--- config.mk ---
export PLATFORM = asap7
export DESIGN_NAME = gerador_comandos
export DESIGN_NICKNAME = d
export VERILOG_FILES = /design/src/rtl/pacote_iluminacao.sv /design/src/rtl/filtro_debounce.sv /design/src/rtl/gerador_comandos.sv
export SDC_FILE = /design/constraint.sdc
export NUM_CORES = 1
export LEC_CHECK = 0
export BUFFER_PORTS_ARGS = -buffer_cell BUFx2_ASAP7_75t_R
export CAP_MARGIN = 40
export CORE_ASPECT_RATIO = 1.25
export CORE_MARGIN = 1
export CORE_UTILIZATION = 55
export CORNER = BC
export CTS_CLUSTER_DIAMETER = 25
export DETAILED_ROUTE_END_ITERATION = 10
export GPL_ROUTABILITY_DRIVEN = 0
export PLACE_DENSITY = 0.83
export RECOVER_POWER = 50
export SYNTH_ARGS = -nofsm -noshare
export SYNTH_HDL_FRONTEND = slang
export SYNTH_SLANG_ARGS = --single-unit
export TNS_END_PERCENT = 50
--- constraint.sdc ---
# times in ps, capacitances in fF
create_clock -name clk -period 372 [get_ports clk]
set_clock_uncertainty 10 [all_clocks]
set_input_delay 37.2 -clock clk [delete_from_list [all_inputs] [get_ports clk]]
set_output_delay 37.2 -clock clk [all_outputs]
set_load 1 [all_outputs]
--- src/rtl/pacote_iluminacao.sv ---
// Shared definitions for the lighting command generator: FSM state types and
// default timing parameters.
package pacote_iluminacao;

    localparam int unsigned DEB_CYCLES_PADRAO  = 50000;
    localparam int unsigned LONG_CYCLES_PADRAO = 1500000;
    localparam int unsigned OFF_CYCLES_PADRAO  = 3000000;

    typedef enum logic [1:0] {
        IDLE      = 2'd0,
        PRESSED   = 2'd1,
        LONG_SENT = 2'd2
    } estado_botao_t;

    typedef enum logic [1:0] {
        VAZIO    = 2'd0,
        OCUPADO  = 2'd1,
        CONTANDO = 2'd2
    } estado_presenca_t;

endpackage

--- src/rtl/filtro_debounce.sv ---
// Two-flop synchronizer followed by a debouncer: the filtered level changes only
// after the synchronized input has disagreed with it for DEB_CYCLES cycles in a row.
module filtro_debounce #(
    parameter int unsigned DEB_CYCLES = 50000
) (
    input  logic clk,
    input  logic rst,
    input  logic entrada,
    output logic nivel
);

    localparam int unsigned W      = $clog2(DEB_CYCLES + 1);
    localparam logic [W-1:0] LIMITE = W'(DEB_CYCLES - 1);
    localparam logic [W-1:0] MAXIMO = W'(DEB_CYCLES);

    logic         s0;
    logic         s1;
    logic [W-1:0] cnt;

    always_ff @(posedge clk or negedge rst) begin
        if (!rst) begin
            s0    <= 1'b0;
            s1    <= 1'b0;
            cnt   <= '0;
            nivel <= 1'b0;
        end else begin
            s0 <= entrada;
            s1 <= s0;
            if (s1 == nivel) begin
                cnt <= '0;
            end else if (cnt >= LIMITE) begin
                nivel <= s1;
                cnt   <= '0;
            end else if (cnt != MAXIMO) begin
                cnt <= cnt + W'(1);
            end
        end
    end

endmodule

--- src/rtl/gerador_comandos.sv ---
// Turns a bouncing push button and a presence sensor into one-cycle command pulses:
// a = mode toggle (long press), b = lamp toggle (short press), c = auto-off, d = auto-on.
module gerador_comandos
    import pacote_iluminacao::*;
#(
    parameter int unsigned DEB_CYCLES  = DEB_CYCLES_PADRAO,
    parameter int unsigned LONG_CYCLES = LONG_CYCLES_PADRAO,
    parameter int unsigned OFF_CYCLES  = OFF_CYCLES_PADRAO
) (
    input  logic clk,
    input  logic rst,
    input  logic botao,
    input  logic presenca,
    output logic a,
    output logic b,
    output logic c,
    output logic d
);

    localparam int unsigned WL = $clog2(LONG_CYCLES + 1);
    localparam int unsigned WO = $clog2(OFF_CYCLES + 1);
    localparam logic [WL-1:0] LONG_LIM = WL'(LONG_CYCLES - 1);
    localparam logic [WL-1:0] LONG_MAX = WL'(LONG_CYCLES);
    localparam logic [WO-1:0] OFF_LIM  = WO'(OFF_CYCLES - 1);
    localparam logic [WO-1:0] OFF_MAX  = WO'(OFF_CYCLES);

    logic deb_botao;
    logic deb_presenca;

    filtro_debounce #(.DEB_CYCLES(DEB_CYCLES)) u_filtro_botao (
        .clk(clk), .rst(rst), .entrada(botao), .nivel(deb_botao)
    );

    filtro_debounce #(.DEB_CYCLES(DEB_CYCLES)) u_filtro_presenca (
        .clk(clk), .rst(rst), .entrada(presenca), .nivel(deb_presenca)
    );

    estado_botao_t    estado_b, estado_b_prox;
    estado_presenca_t estado_p, estado_p_prox;
    logic [WL-1:0]    hold_cnt;
    logic [WO-1:0]    off_cnt;
    logic             a_prox, b_prox, c_prox, d_prox;

    always_ff @(posedge clk or negedge rst) begin
        if (!rst) begin
            estado_b <= IDLE;
            estado_p <= VAZIO;
            a        <= 1'b0;
            b        <= 1'b0;
            c        <= 1'b0;
            d        <= 1'b0;
        end else begin
            estado_b <= estado_b_prox;
            estado_p <= estado_p_prox;
            a        <= a_prox;
            b        <= b_prox;
            c        <= c_prox;
            d        <= d_prox;
        end
    end

    // Counters run only inside their timing state, so entering it always starts from zero.
    always_ff @(posedge clk or negedge rst) begin
        if (!rst) begin
            hold_cnt <= '0;
            off_cnt  <= '0;
        end else begin
            if (estado_b != PRESSED)
                hold_cnt <= '0;
            else if (hold_cnt != LONG_MAX)
                hold_cnt <= hold_cnt + WL'(1);

            if (estado_p != CONTANDO)
                off_cnt <= '0;
            else if (off_cnt != OFF_MAX)
                off_cnt <= off_cnt + WO'(1);
        end
    end

    always_comb begin
        estado_b_prox = estado_b;
        a_prox        = 1'b0;
        b_prox        = 1'b0;
        case (estado_b)
            IDLE: begin
                if (deb_botao)
                    estado_b_prox = PRESSED;
            end
            PRESSED: begin
                if (!deb_botao) begin
                    b_prox        = 1'b1;
                    estado_b_prox = IDLE;
                end else if (hold_cnt == LONG_LIM) begin
                    a_prox        = 1'b1;
                    estado_b_prox = LONG_SENT;
                end
            end
            LONG_SENT: begin
                if (!deb_botao)
                    estado_b_prox = IDLE;
            end
            default: estado_b_prox = IDLE;
        endcase
    end

    always_comb begin
        estado_p_prox = estado_p;
        c_prox        = 1'b0;
        d_prox        = 1'b0;
        case (estado_p)
            VAZIO: begin
                if (deb_presenca) begin
                    d_prox        = 1'b1;
                    estado_p_prox = OCUPADO;
                end
            end
            OCUPADO: begin
                if (!deb_presenca)
                    estado_p_prox = CONTANDO;
            end
            CONTANDO: begin
                if (deb_presenca) begin
                    estado_p_prox = OCUPADO;
                end else if (off_cnt == OFF_LIM) begin
                    c_prox        = 1'b1;
                    estado_p_prox = VAZIO;
                end
            end
            default: estado_p_prox = VAZIO;
        endcase
    end

endmodule

--- asap7_excerpts/config.mk ---
# From asap7/config.mk (excerpt)
# The design's config.mk overrides what is set with ?=.
export DONT_USE_CELLS          = *x1p*_ASAP7* *xp*_ASAP7*
export DONT_USE_CELLS          += SDF* ICG*
export IO_PLACER_H             ?= M4
export IO_PLACER_V             ?= M5
export MIN_ROUTING_LAYER       ?= M2
export MIN_CLK_ROUTING_LAYER   ?= M4
export MAX_ROUTING_LAYER       ?= M7
--- asap7_excerpts/tech.lef ---
# From asap7/lef/asap7_tech_1x_201209.lef (excerpt)
LAYER M1
  TYPE ROUTING ;
  DIRECTION VERTICAL ;
  PITCH 0.036 ;
  WIDTH 0.018 ;
END M1
LAYER M2
  TYPE ROUTING ;
  DIRECTION HORIZONTAL ;
  WIDTH 0.018 ;
  PITCH 0.045 0.036 ;
END M2
LAYER M3
  TYPE ROUTING ;
  DIRECTION VERTICAL ;
  PITCH 0.036 ;
  WIDTH 0.018 ;
END M3
LAYER M4
  TYPE ROUTING ;
  DIRECTION HORIZONTAL ;
  PITCH 0.048 ;
  WIDTH 0.024 ;
END M4
LAYER M5
  TYPE ROUTING ;
  DIRECTION VERTICAL ;
  PITCH 0.048 ;
  WIDTH 0.024 ;
END M5
LAYER M6
  TYPE ROUTING ;
  DIRECTION HORIZONTAL ;
  PITCH 0.064 ;
  WIDTH 0.032 ;
END M6
LAYER M7
  TYPE ROUTING ;
  DIRECTION VERTICAL ;
  PITCH 0.064 ;
  WIDTH 0.032 ;
  TYPE ROUTING ;
  DIRECTION VERTICAL ;
END M7
# From asap7/lef/asap7sc7p5t_28_R_1x_220121a.lef (excerpt)
SITE asap7sc7p5t
  CLASS CORE ;
  SIZE 0.054 BY 0.270 ;
END asap7sc7p5t
--- asap7_excerpts/setRC.tcl ---
# From asap7/setRC.tcl (excerpt)
# kohm/um and fF/um, for estimates until the routed wires are extracted.
set_layer_rc -layer M2 -resistance 4.62311E-02 -capacitance 1.84542E-01
set_layer_rc -layer M3 -resistance 3.63251E-02 -capacitance 1.53955E-01
set_layer_rc -layer M4 -resistance 2.03083E-02 -capacitance 1.89434E-01
set_layer_rc -layer M5 -resistance 1.93005E-02 -capacitance 1.71593E-01
set_layer_rc -layer M6 -resistance 1.18619E-02 -capacitance 1.76146E-01
set_layer_rc -layer M7 -resistance 1.25311E-02 -capacitance 1.47030E-01
set_wire_rc -signal -resistance 3.23151E-02 -capacitance 1.73323E-01
set_wire_rc -clock -resistance 5.13971E-02 -capacitance 1.44549E-01
--- asap7_excerpts/cells.lib ---
/* Parts of the Liberty data used for synthesis and timing (excerpt, values as in the source). It
   holds, for a selection of cell families, the type with the most instances after synthesis of run
   1. It also covers part of the worst setup path after layout of run 1. Delay tables are given for
   some arcs of that path, cut to the rows and columns near its slews and loads. Units and nominal
   conditions, the same in each file, are given once. Other cells, attributes and tables are
   omitted. */
/* asap7/lib/NLDM/asap7sc7p5t_SIMPLE_RVT_FF_nldm_211120.lib.gz */
library (asap7sc7p5t_SIMPLE_RVT_FF_nldm_250407) {
  delay_model : table_lookup;
  capacitive_load_unit (1,ff);
  leakage_power_unit : "1pW";
  time_unit : "1ps";
  voltage_unit : "1V";
  nom_temperature : 0;
  nom_voltage : 0.77;
  operating_conditions (FF_0.77_0) {
    process : 1;
    temperature : 0;
    voltage : 0.77;
  }
  lu_table_template (delay_template_7x7) {
    variable_1 : input_net_transition;
    variable_2 : total_output_net_capacitance;
  }
  cell (AND3x1_ASAP7_75t_R) {
    area : 0.08748;
    cell_leakage_power : 64.4823;
    leakage_power () {
      value : 64.4823;
    }
    pin (Y) {
      direction : output;
      function : "(A * B * C)";
    }
    pin (A) {
      direction : input;
      capacitance : 0.653322;
    }
    pin (B) {
      direction : input;
      capacitance : 0.612447;
    }
    pin (C) {
      direction : input;
      capacitance : 0.645417;
    }
  }
  cell (AND3x2_ASAP7_75t_R) {
    area : 0.10206;
    pin (Y) {
      direction : output;
      function : "(A * B * C)";
      timing () {
        related_pin : "C";
        timing_sense : positive_unate;
        timing_type : combinational;
        cell_rise (delay_template_7x7) {
          index_1 ("10, 20, 40");
          index_2 ("1.44, 2.88");
          values ( \
            "21.5565, 24.4839", \
            "22.8341, 25.763", \
            "24.8464, 27.8319" \
          );
        }
      }
    }
    pin (A) {
      direction : input;
      capacitance : 0.654126;
    }
    pin (B) {
      direction : input;
      capacitance : 0.612335;
    }
    pin (C) {
      direction : input;
      capacitance : 0.645518;
    }
  }
  cell (NAND2x1_ASAP7_75t_R) {
    area : 0.08748;
    cell_leakage_power : 73.0228;
    leakage_power () {
      value : 73.0228;
    }
    pin (Y) {
      direction : output;
      function : "(!A) + (!B)";
      timing () {
        related_pin : "B";
        timing_sense : negative_unate;
        timing_type : combinational;
        cell_rise (delay_template_7x7) {
          index_1 ("5, 10, 20, 40");
          index_2 ("0.72, 1.44");
          values ( \
            "6.22961, 8.31209", \
            "7.80387, 9.91639", \
            "10.0462, 12.84", \
            "13.3297, 16.99" \
          );
        }
      }
    }
    pin (A) {
      direction : input;
      capacitance : 1.07898;
    }
    pin (B) {
      direction : input;
      capacitance : 1.08055;
    }
  }
  cell (OR5x1_ASAP7_75t_R) {
    area : 0.11664;
    pin (Y) {
      direction : output;
      function : "(A) + (B) + (C) + (D) + (E)";
      timing () {
        related_pin : "B";
        timing_sense : positive_unate;
        timing_type : combinational;
        cell_fall (delay_template_7x7) {
          index_1 ("10, 20, 40, 80");
          index_2 ("5.76, 11.52");
          values ( \
            "45.3924, 60.125", \
            "47.469, 62.2066", \
            "51.6327, 66.4131", \
            "58.2588, 73.3213" \
          );
        }
      }
      timing () {
        related_pin : "D";
        timing_sense : positive_unate;
        timing_type : combinational;
        cell_fall (delay_template_7x7) {
          index_1 ("20, 40, 80, 160");
          index_2 ("1.44, 2.88, 5.76, 11.52");
          values ( \
            "36.7786, 41.9195, 50.4247, 65.15", \
            "39.5975, 44.7668, 53.2798, 68.0244", \
            "43.5131, 48.8743, 57.6098, 72.5667", \
            "49.8347, 55.3851, 64.3203, 79.5006" \
          );
        }
      }
    }
    pin (A) {
      direction : input;
      capacitance : 0.56734;
    }
    pin (B) {
      direction : input;
      capacitance : 0.522478;
    }
    pin (C) {
      direction : input;
      capacitance : 0.520474;
    }
    pin (D) {
      direction : input;
      capacitance : 0.52088;
    }
    pin (E) {
      direction : input;
      capacitance : 0.561649;
    }
  }
}
/* asap7/lib/NLDM/asap7sc7p5t_SEQ_RVT_FF_nldm_220123.lib */
library (asap7sc7p5t_SEQ_RVT_FF_nldm_220123) {
  lu_table_template (delay_template_7x7) {
    variable_1 : input_net_transition;
    variable_2 : total_output_net_capacitance;
  }
  cell (DFFASRHQNx1_ASAP7_75t_R) {
    area : 0.37908;
    leakage_power () {
      value : 190.671;
    }
    pin (QN) {
      direction : output;
      function : "IQN";
      timing () {
        related_pin : "CLK";
        timing_sense : non_unate;
        timing_type : rising_edge;
        cell_fall (delay_template_7x7) {
          index_1 ("5, 10, 20");
          index_2 ("2.88, 5.76, 11.52");
          values ( \
            "46.7566, 56.3899, 71.9257", \
            "48.2945, 57.9249, 73.4601", \
            "51.0991, 60.73, 76.2625" \
          );
        }
      }
    }
    pin (CLK) {
      direction : input;
      capacitance : 0.503152;
    }
    pin (D) {
      direction : input;
      capacitance : 0.623429;
    }
    pin (RESETN) {
      direction : input;
      capacitance : 0.802909;
    }
    pin (SETN) {
      direction : input;
      capacitance : 1.16446;
    }
    ff (IQN,IQNN) {
      clear : "!SETN";
      clocked_on : "CLK";
      next_state : "!D";
      preset : "!RESETN";
    }
  }
}
# Word level (Yosys, flattened, before mapping)
# Index checks and enable logic that the tools add are counted.
# Widths: inputs -> output; s select.
dict set report op_classes {
  n_lt_le_gt_ge 2
  n_reduce_logical 10
  n_bitwise 2
  n_addsub 4
  n_mux 30
  eq_ne 20
}
# cell count
set ops {}
lappend ops {{$mux 16} 6}
lappend ops {{$mux 22} 2}
lappend ops {{$mux 21} 2}
lappend ops {{$add 16x1->16 const B} 2}
lappend ops {{$ge 16x16->1 const B} 2}
lappend ops {{$ne 16x16->1 const B} 2}
lappend ops {{$add 22x1->22 const B} 1}
lappend ops {{$eq 22x22->1 const B} 1}
lappend ops {{$ne 22x22->1 const B} 1}
lappend ops {{$add 21x1->21 const B} 1}
lappend ops {{$eq 21x21->1 const B} 1}
lappend ops {{$ne 21x21->1 const B} 1}
lappend ops {{$mux 2} 8}
lappend ops {{$pmux 2 s3} 2}
lappend ops {{$mux 1} 10}
lappend ops {{$ne 2x1->1 const B} 3}
lappend ops {{$ne 2x2->1 const B} 3}
lappend ops {{$reduce_and 3->1} 2}
lappend ops {{$reduce_bool 3->1} 2}
lappend ops {{$eq 2x1->1 const B} 2}
lappend ops {{$eq 2x2->1 const B} 2}
lappend ops {{$logic_not 2->1} 2}
lappend ops {{$reduce_and 2->1} 2}
lappend ops {{$reduce_bool 2->1} 2}
lappend ops {{4 further kinds} 6}
dict set report word_totals {
  input_bits 4
  ff_bits 89
}

# Longest topological paths before layout
# Gate-level depths: netlist of run 1.
dict set report depth {
  depth_word 4
  depth_mapped 7
  ltp_nobuf 5
}

# Modules after synthesis
# Synthesis of run 1 repeated with hierarchy kept, for this count alone.
dict set report unflattened {
  cells_unflattened 434
  hier_area_um2 67.214
}
# mod area_per_inst_um2 seq_area_each_um2 n_inst cells_each
set by_module_without_submodules {}
lappend by_module_without_submodules {gerador_comandos 39.891 19.333 1 270}
lappend by_module_without_submodules {filtro_debounce 13.661 7.203 2 82}

# Least setup slack after synthesis of run 1
# OpenSTA, ideal clock, no wires.
dict set report synth_timing {
  kind {register to register}
  from {register u_filtro_botao.cnt[0]}
  to {register u_filtro_botao.cnt[14]}
  stages_incl_launch_ff 7
  path_buffers 1
  arrival_time_ps 220.7
  t_required_ps 347.4
  setup_slack_ps 126.7
  setup_ps 14.6
  path_cell_list {DFFASRHQNx1 OR5x1 OR4x1 BUFx2 OR4x1 XOR2x2 AND2x2}
}
dict set report synth_via {
  elab_chain_cells 4
  elab_cells_between_ends 7
  classes_between {add/sub: 1; order compare: 1; eq/ne: 1; mux: 3; reduce/logical: 1}
}
# element line_no
set synth_lines {}
lappend synth_lines {{start, declared} filtro_debounce.sv:18} ;# logic [W-1:0] cnt;
lappend synth_lines {{start signal, assigned} filtro_debounce.sv:35} ;# cnt <= cnt + W'(1);
lappend synth_lines {{$add 16x1->16} filtro_debounce.sv:35}
lappend synth_lines {{$mux 16} filtro_debounce.sv:34} ;# end else if (cnt != MAXIMO) begin
lappend synth_lines {{$mux 16} filtro_debounce.sv:31} ;# end else if (cnt >= LIMITE) begin
lappend synth_lines {{$mux 16} filtro_debounce.sv:29} ;# if (s1 == nivel) begin
# Several ways; a longest one is shown, not always the timed one. The select of a mux whose other input is x is not followed.
# A chain may end at the register's enable or synchronous reset.

# Worst setup path in the final report of run 1
dict set report layout_timing {
  from {register hold_cnt[1]}
  to {register hold_cnt[19]}
}
dict set report layout_via {
  elab_chain_cells 3
  elab_cells_between_ends 5
  classes_between {add/sub: 1; eq/ne: 1; mux: 2; reduce/logical: 1}
}
# element line_no
set layout_lines {}
lappend layout_lines {{start, declared} gerador_comandos.sv:40} ;# logic [WL-1:0] hold_cnt;
lappend layout_lines {{start signal, assigned} gerador_comandos.sv:71} ;# hold_cnt <= hold_cnt + WL'(1);
lappend layout_lines {{$add 21x1->21} gerador_comandos.sv:71}
lappend layout_lines {{$mux 21} gerador_comandos.sv:70} ;# else if (hold_cnt != LONG_MAX)
lappend layout_lines {{$mux 21} gerador_comandos.sv:68} ;# if (estado_b != PRESSED)
# Several ways; a longest one is shown, not always the timed one. The select of a mux whose other input is x is not followed.

# Cells and area after synthesis of run 1, for the excerpt's cell types
# cell count total_area_um2
set synth_cell_usage {}
lappend synth_cell_usage {DFFASRHQNx1 89 33.738}
lappend synth_cell_usage {AND3x1 66 5.774}
lappend synth_cell_usage {NAND2x1 44 3.849}
lappend synth_cell_usage {OR5x1 9 1.050}
lappend synth_cell_usage {AND3x2 2 0.204}
lappend synth_cell_usage {{other types (25)} 184 17.715}
lappend synth_cell_usage {{all cells} 394 62.330}

# Cell delays on the worst setup path of the routed design of run 1
# Extracted parasitics: loads include the wires, and delays are computed at the effective capacitance, not at the whole load.
dict set report layout_path_start {
  kind {register to register}
  launch_clock_arrival_ps 47.4
}
# cell pins edges wire_delay_in_ps input_transition_ps load_cap_fF arc_delay_ps
set layout_path_arcs {}
lappend layout_path_arcs {DFFASRHQNx1 {CLK to QN} {rise to fall} 0.0 19.1 4.32 55.4}
lappend layout_path_arcs {OR5x1 {B to Y} {fall to fall} 0.4 35.5 6.90 53.4}
lappend layout_path_arcs {OR5x1 {D to Y} {fall to fall} 0.4 43.8 5.97 53.9}
lappend layout_path_arcs {OR5x1 {D to Y} {fall to fall} 0.7 39.2 1.92 41.2}
lappend layout_path_arcs {NAND2x1 {B to Y} {fall to rise} 0.2 18.5 0.71 9.7}
lappend layout_path_arcs {AND3x2 {C to Y} {rise to rise} 0.0 14.1 0.74 20.6}
dict set report layout_capture {
  arrival_time_ps 283.4
  t_required_ps 396.1
  setup_slack_ps 112.8
}

==> results.ini, run 1 <==
[cts]
cts_buffer_depth = 2
ctsRootBufferMaster = BUFx4
worst_skew_pair.late_latency_ps = 48
cts-buffers-inserted = 9
worst_setup_hold_path_clk_slew_ps = 19
postCtsResizedCells = 0
cts_num_sinks = 89
tritoncts_clock_tree = built
cts_max_level = 3

[sta]
report.final.hold_viol_count = 0
min_period_over_period_pct = 69.7
worst_pin_slew_ps = 138
period_needed_ps = 259
rsz0062_at_grt = false
setup_viol = 0
timing.setup.tns_ps = 0
timing.max_slew.rel_slack_pct = 56.8
fmax_mhz = 3860
final_max_slew_viol_count = 0

[critical_path]
path_class = register to register
crit_required_ps = 396
cp_cell_sequence = OR5x1 > OR5x1 > OR5x1 > NAND2x1 > AND3x2
worst_path_largest_cell_delay_ps = 55
critical_path.endpoint_type = register
critical_path_peak_fanout = 9
timing.critical_path.mode_cell = OR5x1
critical_path.startpoint_type = register
crit_path_start = hold_cnt[1]$_DFFE_PN0P_
rr_startpoint = hold_cnt[1]$_DFFE_PN0P_
arrival_ps = 283
critical_path.slowest_cell = DFFASRHQNx1

[pwr]
share_clk_of_total_power_pct = 50.2
combinationalPowerShare_pct = 5.8
max-vdd-ir-drop_mv = 3.10
power_density_nw_per_um2 = 6650
netSwitchingPower_w = 0.000145
power.share.sequential_pct = 44.0
netSwitchingFraction_pct = 30.9
total_leakage_power_nw = 30.0
power_report.internal_total_w = 0.000325

[synthesis]
synth_top_area_share_pct = 54.1
yosys.area.top_type = DFFASRHQNx1
synth_cells = 394
synth_area_per_cell_um2 = 0.158
synthesis.area_um2 = 62.3
synth_seq_cells = 89
ys.warnings.count = 1
yosysSeqAreaShare_pct = 54.1
netlist-cell-type-count = 30
synth.area.top_cells = DFFASRHQNx1 (54%), AND3x1 (9.3%), NAND2x1 (6.2%)

[floorplanning]
number_of_rows_in_the_core_area = 43
num_io_pins = 8
floorplan.initialDensity_pct = 56.8
placeableCoreArea_um2 = 110
die_height_um = 13.9
die-width_um = 11.5
die_area_um2 = 160

[grt]
grt_max_degree = 56
first_pass_grt_wire_length_um = 1610
grt_pass1_vias = 3720
grt.overflow.total = 0
grt_use_total_pct = 7.43

[status]
result_of_the_run = finished, final reports clean

[layout]
n_antenna_cell = 0
fraction_of_layout_instances_using_a_drive_strength_above_1_pct = 19.3
num-nets-final = 501
area.growth.synth_to_final_pct = 13.4
nFillCells = 534
final-instance-count-excl-fill = 588

[route]
routed_wire_length_um = 948
routedLengthm2_um = 341
detail_route.iter0.violations = 215
detail_route.first_pass.iterations = 4
antenna_left = 0
route.detailed.drc = 0
dr_wl_m4_um = 57
wl_m3_um = 531
dr_total_vias = 3930
vias_per_cell = 6.68
avgRoutedWirePerCell_um = 1.61

[placed_design]
place.port_buffers = 7
placed_cells = 563
dp_hpwl_um = 656

[flow_run]
maxCapViolCount = 0

[hold_path]
hold_path.class = input pin to asynchronous set/reset pin

through the flow:
step	hold slack [ps]	worst slack [ps]	instance area (µm²)	util, %	power [W]
finish	4.67	113	70.7	64.4	0.000470
floorplan	10.3	127	66.2	-	0.000229
detailed placement	22.5	118	68.2	62.2	0.000238
CTS	10.5	114	70.5	64.3	0.000472
global route	5.37	108	70.7	64.4	0.000484
global placement	22.0	120	68.2	62.2	0.000238
worst max-delay path: cells and delay by family (launching register included):
kind,cells,cell delay (ps)
simple gates,5,179
flops,1,55
cells in the mapped netlist:
cell type	instances
AND2x2	16
AND3x1	66
AND3x2	2
AND4x1	5
AND4x2	1
AND5x1	2
AO21x1	1
AOI21x1	2
BUFx2	9
BUFx3	1
BUFx4f	2
BUFx6f	1
DFFASRHQNx1	89
INVx1	25
NAND2x1	44
NOR2x1	3
NOR3x1	2
OA211x2	2
OA21x2	4
OA33x2	2
OAI21x1	17
OR2x2	17
OR2x4	2
OR3x1	26
OR3x2	1
OR4x1	25
OR5x1	9
TIEHIx1	1
XNOR2x2	4
XOR2x2	13
power groups by stage:
stage	clock, W	sequential (W)	combinational, W
after floorplan	0	0.000213	0.0000164
after detailed placement	0	0.000213	0.0000248
final	0.000236	0.000207	0.0000271
after CTS	0.000239	0.000207	0.0000262
after global placement	0	0.000213	0.0000246
after global routing	0.000248	0.000207	0.0000290
logic make-up after synthesis:
family                    share of synthesized area (%)
other                                            0.0702
AOI/OAI and AO/OA                                  5.19
xor gates and xnor gates                           4.37
and+or+nand+nor                                    32.7
DFF                                                54.1
buffers and inverters                              3.56
timing repair:
item,4_1_cts,5_1_grt
endpoints found under the setup margin,0,0
hold endpoints to repair,2,11
setup buffers,0,0
hold buffers,6,2
state kept, by name, indices dropped and copies added (netlist names):
name	count
u_filtro_presenca.cnt	16
d	1
u_filtro_botao.cnt	16
u_filtro_presenca.nivel	1
u_filtro_presenca.s1	1
off_cnt	22
hold_cnt	21
b	1
u_filtro_botao.nivel	1
u_filtro_botao.s0	1
a	1
estado_p	2
estado_b	2
c	1
u_filtro_botao.s1	1
u_filtro_presenca.s0	1
layout make-up:
| class | count | area (µm²) | share of cell area (%) |
|---|---|---|---|
| clock buffers | 13 | 1.63 | 2.31 |
| clock inverters | 3 | 0.248 | 0.351 |
| inverters | 25 | 1.09 | 1.55 |
| multi-input cells | 266 | 26.3 | 37.3 |
| flip-flops and latches | 89 | 33.7 | 47.7 |
| well taps | 86 | 2.51 | 3.55 |
| tie cells | 89 | 3.89 | 5.51 |
| repair buffers | 17 | 1.24 | 1.75 |
final timing paths:
kind	endpoint	slack, ps	cells past startpoint
worst max register to register	hold_cnt[19]$_DFFE_PN0P_	113	5
worst min register to register	u_filtro_presenca.s1$_DFF_PN0_	21	1
worst min-delay path	off_cnt[6]$_DFFE_PN0P_	5	3
max in group asynchronous	hold_cnt[16]$_DFFE_PN0P_	221	4
min in group clk	u_filtro_presenca.s0$_DFF_PN0_	11	4
worst max-delay path	hold_cnt[19]$_DFFE_PN0P_	113	5
layer usage:
metal,vias to the layer above,share of wire (%),GRT usage (%)
M2,2256,36,15.7
M7,-,0,0
M4,13,6.0,1.36
M3,170,56,16.5
M1,1491,-,-
M6,0,0,0
M5,0,2.0,2.61
layout by cell type (no fill, tap or decap), drive strengths merged:
cell       instances
AND4               6
TIEHI             89
XNOR2              4
AND3              68
BUF               30
AND2              16
OR2               19
OAI21             17
OR5                9
XOR2              13
INV               28
DFFASRHQN         89
OA21               4
NAND2             44
OR4               25
OA211              2
AO21               1
AND5               2
NOR2               3
AOI21              2
OA33               2
OR3               27
NOR3               2
Note: power is estimated with default switching activity, not from simulation.
==> inputs of run 2 (changes only) <==
--- a/config.mk
+++ b/config.mk
@@ -14,7 +14,7 @@
 export CTS_CLUSTER_DIAMETER = 25
 export DETAILED_ROUTE_END_ITERATION = 10
 export GPL_ROUTABILITY_DRIVEN = 0
-export PLACE_DENSITY = 0.83
+export PLACE_DENSITY = 0.86
 export RECOVER_POWER = 50
 export SYNTH_ARGS = -nofsm -noshare
 export SYNTH_HDL_FRONTEND = slang
==> constraint.sdc (replaced) <==
# times in ps, capacitances in fF
create_clock -name clk -period 210 [get_ports clk]
set_clock_uncertainty 10 [all_clocks]
set_input_delay 21 -clock clk [delete_from_list [all_inputs] [get_ports clk]]
set_output_delay 21 -clock clk [all_outputs]
set_load 1 [all_outputs]
==> run 2 against run 1 <==
  * The flow now finishes with violations (setup timing)
  * Worst setup slack worse by 120 ps
  * Die area stayed put
  * Total power up 87%
  * Flip-flop and latch count unchanged
  * Sequential share of layout area down 3.9 points
  * Maximum frequency up 18%
  * Global-route usage up 0.68 points
  * Core utilization grew 5.7 points
  * Clock power increased by 93%
  * Critical path type unchanged
==> results.ini, run 2 (synthesis gave the netlist of run 1 again) <==
[route]
detail_route.first_pass.iterations = 2  ; was 4
routed_wire_length_um = 1020  ; was 948 µm
vias_per_cell = 6.45  ; was 6.68
route.detailed.drc = 0  ; unchanged
avgRoutedWirePerCell_um = 1.55  ; was 1.61 µm
detail_route.iter0.violations = 106  ; was 215
antenna_left = 0  ; unchanged
dr_total_vias = 4223  ; was 3930

[pwr]
max-vdd-ir-drop_mv = 5.28  ; was 3.10 mV
power_report.internal_total_w = 0.000631  ; was 0.000325 W
power_density_nw_per_um2 = 11400  ; was 6650 nW/µm²
netSwitchingFraction_pct = 28.1  ; was 30.9%
power.share.sequential_pct = 41.3  ; was 44.0%
share_clk_of_total_power_pct = 52.0  ; was 50.2%
combinationalPowerShare_pct = 6.7  ; was 5.8%
netSwitchingPower_w = 0.000247  ; was 0.000145 W
total_leakage_power_nw = 40.7  ; was 30.0 nW

[cts]
cts-buffers-inserted = 9  ; unchanged
cts_num_sinks = 89  ; unchanged
cts_max_level = 3  ; unchanged
worst_setup_hold_path_clk_slew_ps = 20  ; was 19 ps
ctsRootBufferMaster = BUFx4  ; unchanged
worst_skew_pair.late_latency_ps = 48  ; about the same
cts_buffer_depth = 2  ; unchanged
tritoncts_clock_tree = built  ; unchanged

[floorplanning]
die_height_um = 13.9  ; unchanged
die_area_um2 = 160  ; unchanged
number_of_rows_in_the_core_area = 43  ; unchanged
num_io_pins = 8  ; unchanged
floorplan.initialDensity_pct = 56.8  ; unchanged
die-width_um = 11.5  ; unchanged
placeableCoreArea_um2 = 110  ; unchanged

[sta]
timing.max_slew.rel_slack_pct = 66.7  ; was 56.8%
report.final.hold_viol_count = 0  ; unchanged
worst_hold_slack_ps = 4.43  ; was 4.67 ps
layout_setup_ws_ps = -8.94  ; was 113 ps
setup_viol = 8  ; was 0
min_period_over_period_pct = 104  ; was 69.7%
period_needed_ps = 219  ; was 259 ps
final_max_slew_viol_count = 0  ; unchanged
worst_pin_slew_ps = 106  ; was 138 ps
timing.setup.tns_ps = -27.1  ; was 0 ps
fmax_mhz = 4570  ; was 3860 MHz
rsz0062_at_grt = true  ; was false

[grt]
grt_pass1_vias = 4156  ; was 3720
grt_use_total_pct = 8.10  ; was 7.43%
grt.overflow.total = 0  ; unchanged
grt_max_degree = 32  ; was 56
first_pass_grt_wire_length_um = 1760  ; was 1610 µm

[layout]
design_area_um2 = 77.0  ; was 70.7 µm²
top_library_cells_by_usage_in_the_layout_fill_and_taps_aside = DFFASRHQNx1 (89), TIEHIx1 (89), AND3x1 (66)  ; unchanged
n_antenna_cell = 0  ; unchanged
largestRegisters = off_cnt (22), hold_cnt (21)  ; unchanged
final-instance-count-excl-fill = 655  ; was 588
area.growth.synth_to_final_pct = 23.5  ; was 13.4%
num-nets-final = 568  ; was 501
largest_register_ffs = 22  ; unchanged
layout.core_utilization_pct = 70.2  ; was 64.4%
largest-register = off_cnt  ; unchanged
fraction_of_layout_instances_using_a_drive_strength_above_1_pct = 29.0  ; was 19.3%
nFillCells = 502  ; was 534
final-seq-area_um2 = 33.7  ; unchanged
multiInputGateArea_um2 = 26.3  ; about the same

[critical_path]
critical_path.slowest_cell = OR5x1  ; was DFFASRHQNx1
critical_path.endpoint_type = register  ; unchanged
path_class = register to register  ; unchanged
arrival_ps = 243  ; was 283 ps
crit_required_ps = 234  ; was 396 ps
timing.reg2reg.setup_slack_ps = -9  ; was 113 ps
reg2reg_depth = 5  ; unchanged
critical_path.startpoint_type = register  ; unchanged
timing.critical_path.mode_cell = OR5x1  ; unchanged
worst_path_largest_cell_delay_ps = 45  ; was 55 ps
rr_startpoint = hold_cnt[1]$_DFFE_PN0P_  ; unchanged
critical_path_peak_fanout = 7  ; was 9
cp_cell_sequence = OR5x1 > OR5x1 > OR5x1 > NAND2x1 > AND3x2  ; unchanged
crit-reg2reg-capture = hold_cnt[19]$_DFFE_PN0P_  ; unchanged

[status]
result_of_the_run = finished, violations left  ; was finished, final reports clean
violations = setup timing

[placed_design]
dp_hpwl_um = 734  ; was 656 µm
placed_cells = 622  ; was 563
placed_area_um2 = 73.7  ; was 68.2 µm²
place.port_buffers = 7  ; unchanged

[hold_path]
hold_path.class = input pin to asynchronous set/reset pin  ; unchanged

[flow_run]
maxCapViolCount = 0  ; unchanged

run 2: repair_timing:
| item | 4_1_cts | 5_1_grt |
|---|---|---|
| setup buffers | 1 | 5 |
| endpoints found under the setup margin | 15 | 19 |
| hold buffers | 11 | 0 |
| pin swaps | 8 | 11 |
| resized for setup | 0 | 1 |
| hold endpoints to repair | 24 | 0 |
run 2: metrics by stage:
step / power [W] / setup WS [ps]
2_1_floorplan: 0.000406 / -27.5
3_3_place_gp: 0.000428 / -14.6
3_5_place_dp: 0.000429 / -19.9
4_1_cts: 0.000880 / -8.94
5_1_grt: 0.000900 / -12.6
6_report: 0.000878 / -8.94
run 2: layout make-up:
type	count	area share [%]
clock buffer	16	2.75
inverter	25	1.42
multi-input combinational	266	34.2
sequential	89	43.8
tap	86	3.26
tie	89	5.06
timing repair buffer	84	9.45
run 2: power by group through the flow:
| stage | clock, W | combinational [W] | sequential [W] |
|---|---|---|---|
| finish | 0.000456 | 0.0000586 | 0.000363 |
| global route | 0.000474 | 0.0000628 | 0.000363 |
| CTS | 0.000458 | 0.0000593 | 0.000363 |
| detailed placement | 0 | 0.0000546 | 0.000374 |
| global placement | 0 | 0.0000540 | 0.000374 |
| floorplan | 0 | 0.0000291 | 0.000377 |
run 2: worst max path at each step:
stage | slack (ps) | start | to
finish | -9 | hold_cnt[1]$_DFFE_PN0P_ | hold_cnt[19]$_DFFE_PN0P_
global route | -13 | hold_cnt[1]$_DFFE_PN0P_ | hold_cnt[19]$_DFFE_PN0P_
CTS | -9 | hold_cnt[1]$_DFFE_PN0P_ | hold_cnt[19]$_DFFE_PN0P_
detailed placement | -20 | hold_cnt[2]$_DFFE_PN0P_ | hold_cnt[20]$_DFFE_PN0P_
global placement | -15 | hold_cnt[2]$_DFFE_PN0P_ | hold_cnt[20]$_DFFE_PN0P_
floorplan | -28 | hold_cnt[0]$_DFFE_PN0P_ | hold_cnt[20]$_DFFE_PN0P_
run 2: critical path, delay by kind of cell (launching register included):
family,cells,cell delay [ps]
and+or+nand+nor,5,151
DFF,1,44
run 2: metal layers:
| metal | wire (µm) | vias up | track usage, % |
|---|---|---|---|
| M5 | 28 | 0 | 2.51 |
| M2 | 339 | 2377 | 16.5 |
| M7 | 0 | - | 0 |
| M3 | 582 | 196 | 18.6 |
| M1 | - | 1625 | - |
| M4 | 64 | 25 | 1.73 |
| M6 | 0 | 0 | 0 |
==> inputs of run 3 (changes only) <==
--- a/config.mk
+++ b/config.mk
@@ -14,6 +14,7 @@
 export CTS_CLUSTER_DIAMETER = 25
 export DETAILED_ROUTE_END_ITERATION = 10
 export GPL_ROUTABILITY_DRIVEN = 0
+export GPL_TIMING_DRIVEN = 0
 export PLACE_DENSITY = 0.86
 export RECOVER_POWER = 50
 export SYNTH_ARGS = -nofsm -noshare
==> run 3 against run 2 <==
  * The run still ends with setup timing unresolved
  * Clock-buffer cell count decreased by 6
  * Cell area decreased by 0.68%
  * Critical path type unchanged
  * Sequential share of layout area rose by 0.30 points
  * Sequential power hardly changed
  * Worst setup slack got worse by 21 ps
  * Via count is 0.33% higher
  * Global-route usage fell by 0.32 points
  * Core utilization decreased by 0.48 points
  * Register-to-register slack got worse by 21 ps
  * Total power decreased by 7.9%
  * Non-clock buffer count down 7
  * Critical path depth up 1
==> results.ini, run 3 (synthesis gave the netlist of run 1 again) <==
[sta]
final_max_slew_viol_count = 0  ; unchanged
timing.max_slew.rel_slack_pct = 52.2  ; was 66.7%
worst_hold_slack_ps = 5.02  ; was 4.43 ps
period_needed_ps = 240  ; was 219 ps
min_period_over_period_pct = 114  ; was 104%
layout_setup_ws_ps = -29.8  ; was -8.94 ps
fmax_mhz = 4170  ; was 4570 MHz
worst_pin_slew_ps = 153  ; was 106 ps
setup_viol = 30  ; was 8
report.final.hold_viol_count = 0  ; unchanged
rsz0062_at_grt = true  ; unchanged

[critical_path]
arrival_ps = 266  ; was 243 ps
reg2reg_depth = 6  ; was 5
crit_path_start = off_cnt[1]$_DFFE_PN0P_  ; was hold_cnt[1]$_DFFE_PN0P_
timing.reg2reg.setup_slack_ps = -30  ; was -9 ps
critical_path.endpoint_type = register  ; unchanged
worst_path_largest_cell_delay_ps = 47  ; was 45 ps
cp_num_cells = 6  ; was 5
timing.critical_path.mode_cell = OR4x1  ; was OR5x1
cp_cell_sequence = BUFx3 > OR5x1 > OR4x1 > OR4x1 > XOR2x2 > AND2x2  ; was OR5x1 > OR5x1 > OR5x1 > NAND2x1 > AND3x2
path_class = register to register  ; unchanged
critical_path.slowest_cell = OR5x1  ; unchanged
critical_path.n_buffers_inverters = 1  ; was 0
critical_path.top_delay_family = simple AND/OR/NAND/NOR gates  ; unchanged
critical_path_peak_fanout = 6  ; was 7
critical_path.startpoint_type = register  ; unchanged
setup.worst_path.end = off_cnt[14]$_DFFE_PN0P_  ; was hold_cnt[19]$_DFFE_PN0P_
crit-reg2reg-capture = off_cnt[14]$_DFFE_PN0P_  ; was hold_cnt[19]$_DFFE_PN0P_
rr_startpoint = off_cnt[1]$_DFFE_PN0P_  ; was hold_cnt[1]$_DFFE_PN0P_
crit_required_ps = 236  ; was 234 ps

[pwr]
total_leakage_power_nw = 39.5  ; was 40.7 nW
max-vdd-ir-drop_mv = 5.40  ; was 5.28 mV
power_density_nw_per_um2 = 10600  ; was 11400 nW/µm²

[floorplanning]
number_of_rows_in_the_core_area = 43  ; unchanged
num_io_pins = 8  ; unchanged
die-width_um = 11.5  ; unchanged
die_area_um2 = 160  ; unchanged
placeableCoreArea_um2 = 110  ; unchanged
floorplan.initialDensity_pct = 56.8  ; unchanged
die_height_um = 13.9  ; unchanged

[flow_run]
maxCapViolCount = 0  ; unchanged

[cts]
worst_skew_pair.late_latency_ps = 49  ; was 48 ps
tritoncts_clock_tree = built  ; unchanged
cts_buffer_depth = 2  ; unchanged
ctsRootBufferMaster = BUFx4  ; unchanged
worst_setup_hold_path_clk_slew_ps = 22  ; was 20 ps
cts_max_level = 3  ; unchanged
cts-buffers-inserted = 9  ; unchanged
cts_num_sinks = 89  ; unchanged

[layout]
final-instance-count-excl-fill = 648  ; was 655
largest_register_ffs = 22  ; unchanged
area.growth.synth_to_final_pct = 22.6  ; was 23.5%
largestRegisters = off_cnt (22), hold_cnt (21)  ; unchanged
top_library_cells_by_usage_in_the_layout_fill_and_taps_aside = DFFASRHQNx1 (89), TIEHIx1 (89), AND3x1 (66)  ; unchanged
n_antenna_cell = 0  ; unchanged
layout.core_utilization_pct = 69.7  ; was 70.2%
num-nets-final = 561  ; was 568
largest-register = off_cnt  ; unchanged
fraction_of_layout_instances_using_a_drive_strength_above_1_pct = 28.1  ; was 29.0%

[hold_path]
hold_path.class = input pin to asynchronous set/reset pin  ; unchanged

[placed_design]
dp_hpwl_um = 661  ; was 734 µm
place.port_buffers = 7  ; unchanged
placed_cells = 577  ; was 622

[grt]
grt_max_degree = 45  ; was 32
grt.overflow.total = 0  ; unchanged
grt_use_total_pct = 7.79  ; was 8.10%
first_pass_grt_wire_length_um = 1690  ; was 1760 µm
grt_pass1_vias = 3974  ; was 4156

[status]
result_of_the_run = finished, violations left  ; unchanged
violations = setup timing  ; unchanged

[route]
route.detailed.drc = 0  ; unchanged
detail_route.iter0.violations = 132  ; was 106
routed_wire_length_um = 1010  ; was 1020 µm
detail_route.first_pass.iterations = 4  ; was 2
avgRoutedWirePerCell_um = 1.56  ; was 1.55 µm
antenna_left = 0  ; unchanged
vias_per_cell = 6.54  ; was 6.45
dr_total_vias = 4237  ; was 4223

==> run 3: cell count changes in the layout (fill, tap and decap cells not counted), sizes merged <==
| cell | previous run | this run |
|---|---|---|
| CKINVDC | 0 | 1 |
| BUF | 100 | 87 |
| INV | 25 | 30 |
==> run 3: worst min-delay path by stage <==
stage | start | to | slack [ps] | cells past startpoint
global placement | presenca | u_filtro_presenca.s0$_DFF_PN0_ | 12 | 1
floorplan | rst | a$_DFF_PN0_ | -6 | 0
global route | rst | u_filtro_presenca.cnt[4]$_DFF_PN0_ | 4 | 5
finish | rst | u_filtro_presenca.cnt[4]$_DFF_PN0_ | 5 | 5
detailed placement | botao | u_filtro_botao.s0$_DFF_PN0_ | 12 | 1
CTS | botao | u_filtro_botao.s0$_DFF_PN0_ | 5 | 5
==> run 3: worst register-to-register path, delay by kind of cell, from the launching register on <==
family        cells  stage delay, ps
xor+xnor          1              27
simple gates      4             131
flops             1              41
buf+inv           1              18
==> run 3: repair_timing <==
action / in CTS / in global routing
hold buffers: 12 / 0
setup endpoints to repair: 46 / 47
gates resized for setup: 8 / 6
pin swaps: 21 / 23
setup buffers: 28 / 20
endpoints found under the hold margin: 91 / 0
==> run 3: final cells by class <==
type	instances	area [µm²]
sequential	89	33.7
fill	532	33.3
multi-input combinational	266	26.6
tie	89	3.89
clock inverter	6	0.802
buffer	9	0.831
inverter	25	1.09
clock buffer	10	1.09
timing repair buffer	68	5.88
tap	86	2.51
==> run 3: through the flow <==
step           worst slack, ps  setup TNS [ps]  cell area, µm²  power [W]
4_1_cts                  -35.5            -378            75.2   0.000814
6_report                 -29.8            -356            76.4   0.000808
3_3_place_gp             -35.7            -612            69.3   0.000421
3_5_place_dp             -36.3            -659            69.9   0.000427
5_1_grt                  -33.6            -487            76.4   0.000836
2_1_floorplan            -27.5            -330            66.2   0.000406
==> run 3: metal layers <==
layer  routed length [µm]  vias to the layer above  share of wire [%]  GRT usage, %
M2                    346                     2412                 34          16.0
M5                     20                        0                2.0          2.59
M4                     59                       21                5.8          1.56
M1                      -                     1611                  -             -
M7                      0                        -                  0             0
M6                      0                        0                  0             0
M3                    585                      193                 58          17.7
==> run 3: where the power goes <==
| part | switching [W] | internal, W |
|---|---|---|
| clock network | 0.000240 | 0.000147 |
| logic | 0.0000410 | 0.0000192 |
| registers | 0.00000273 | 0.000359 |
| total | 0.000283 | 0.000525 |
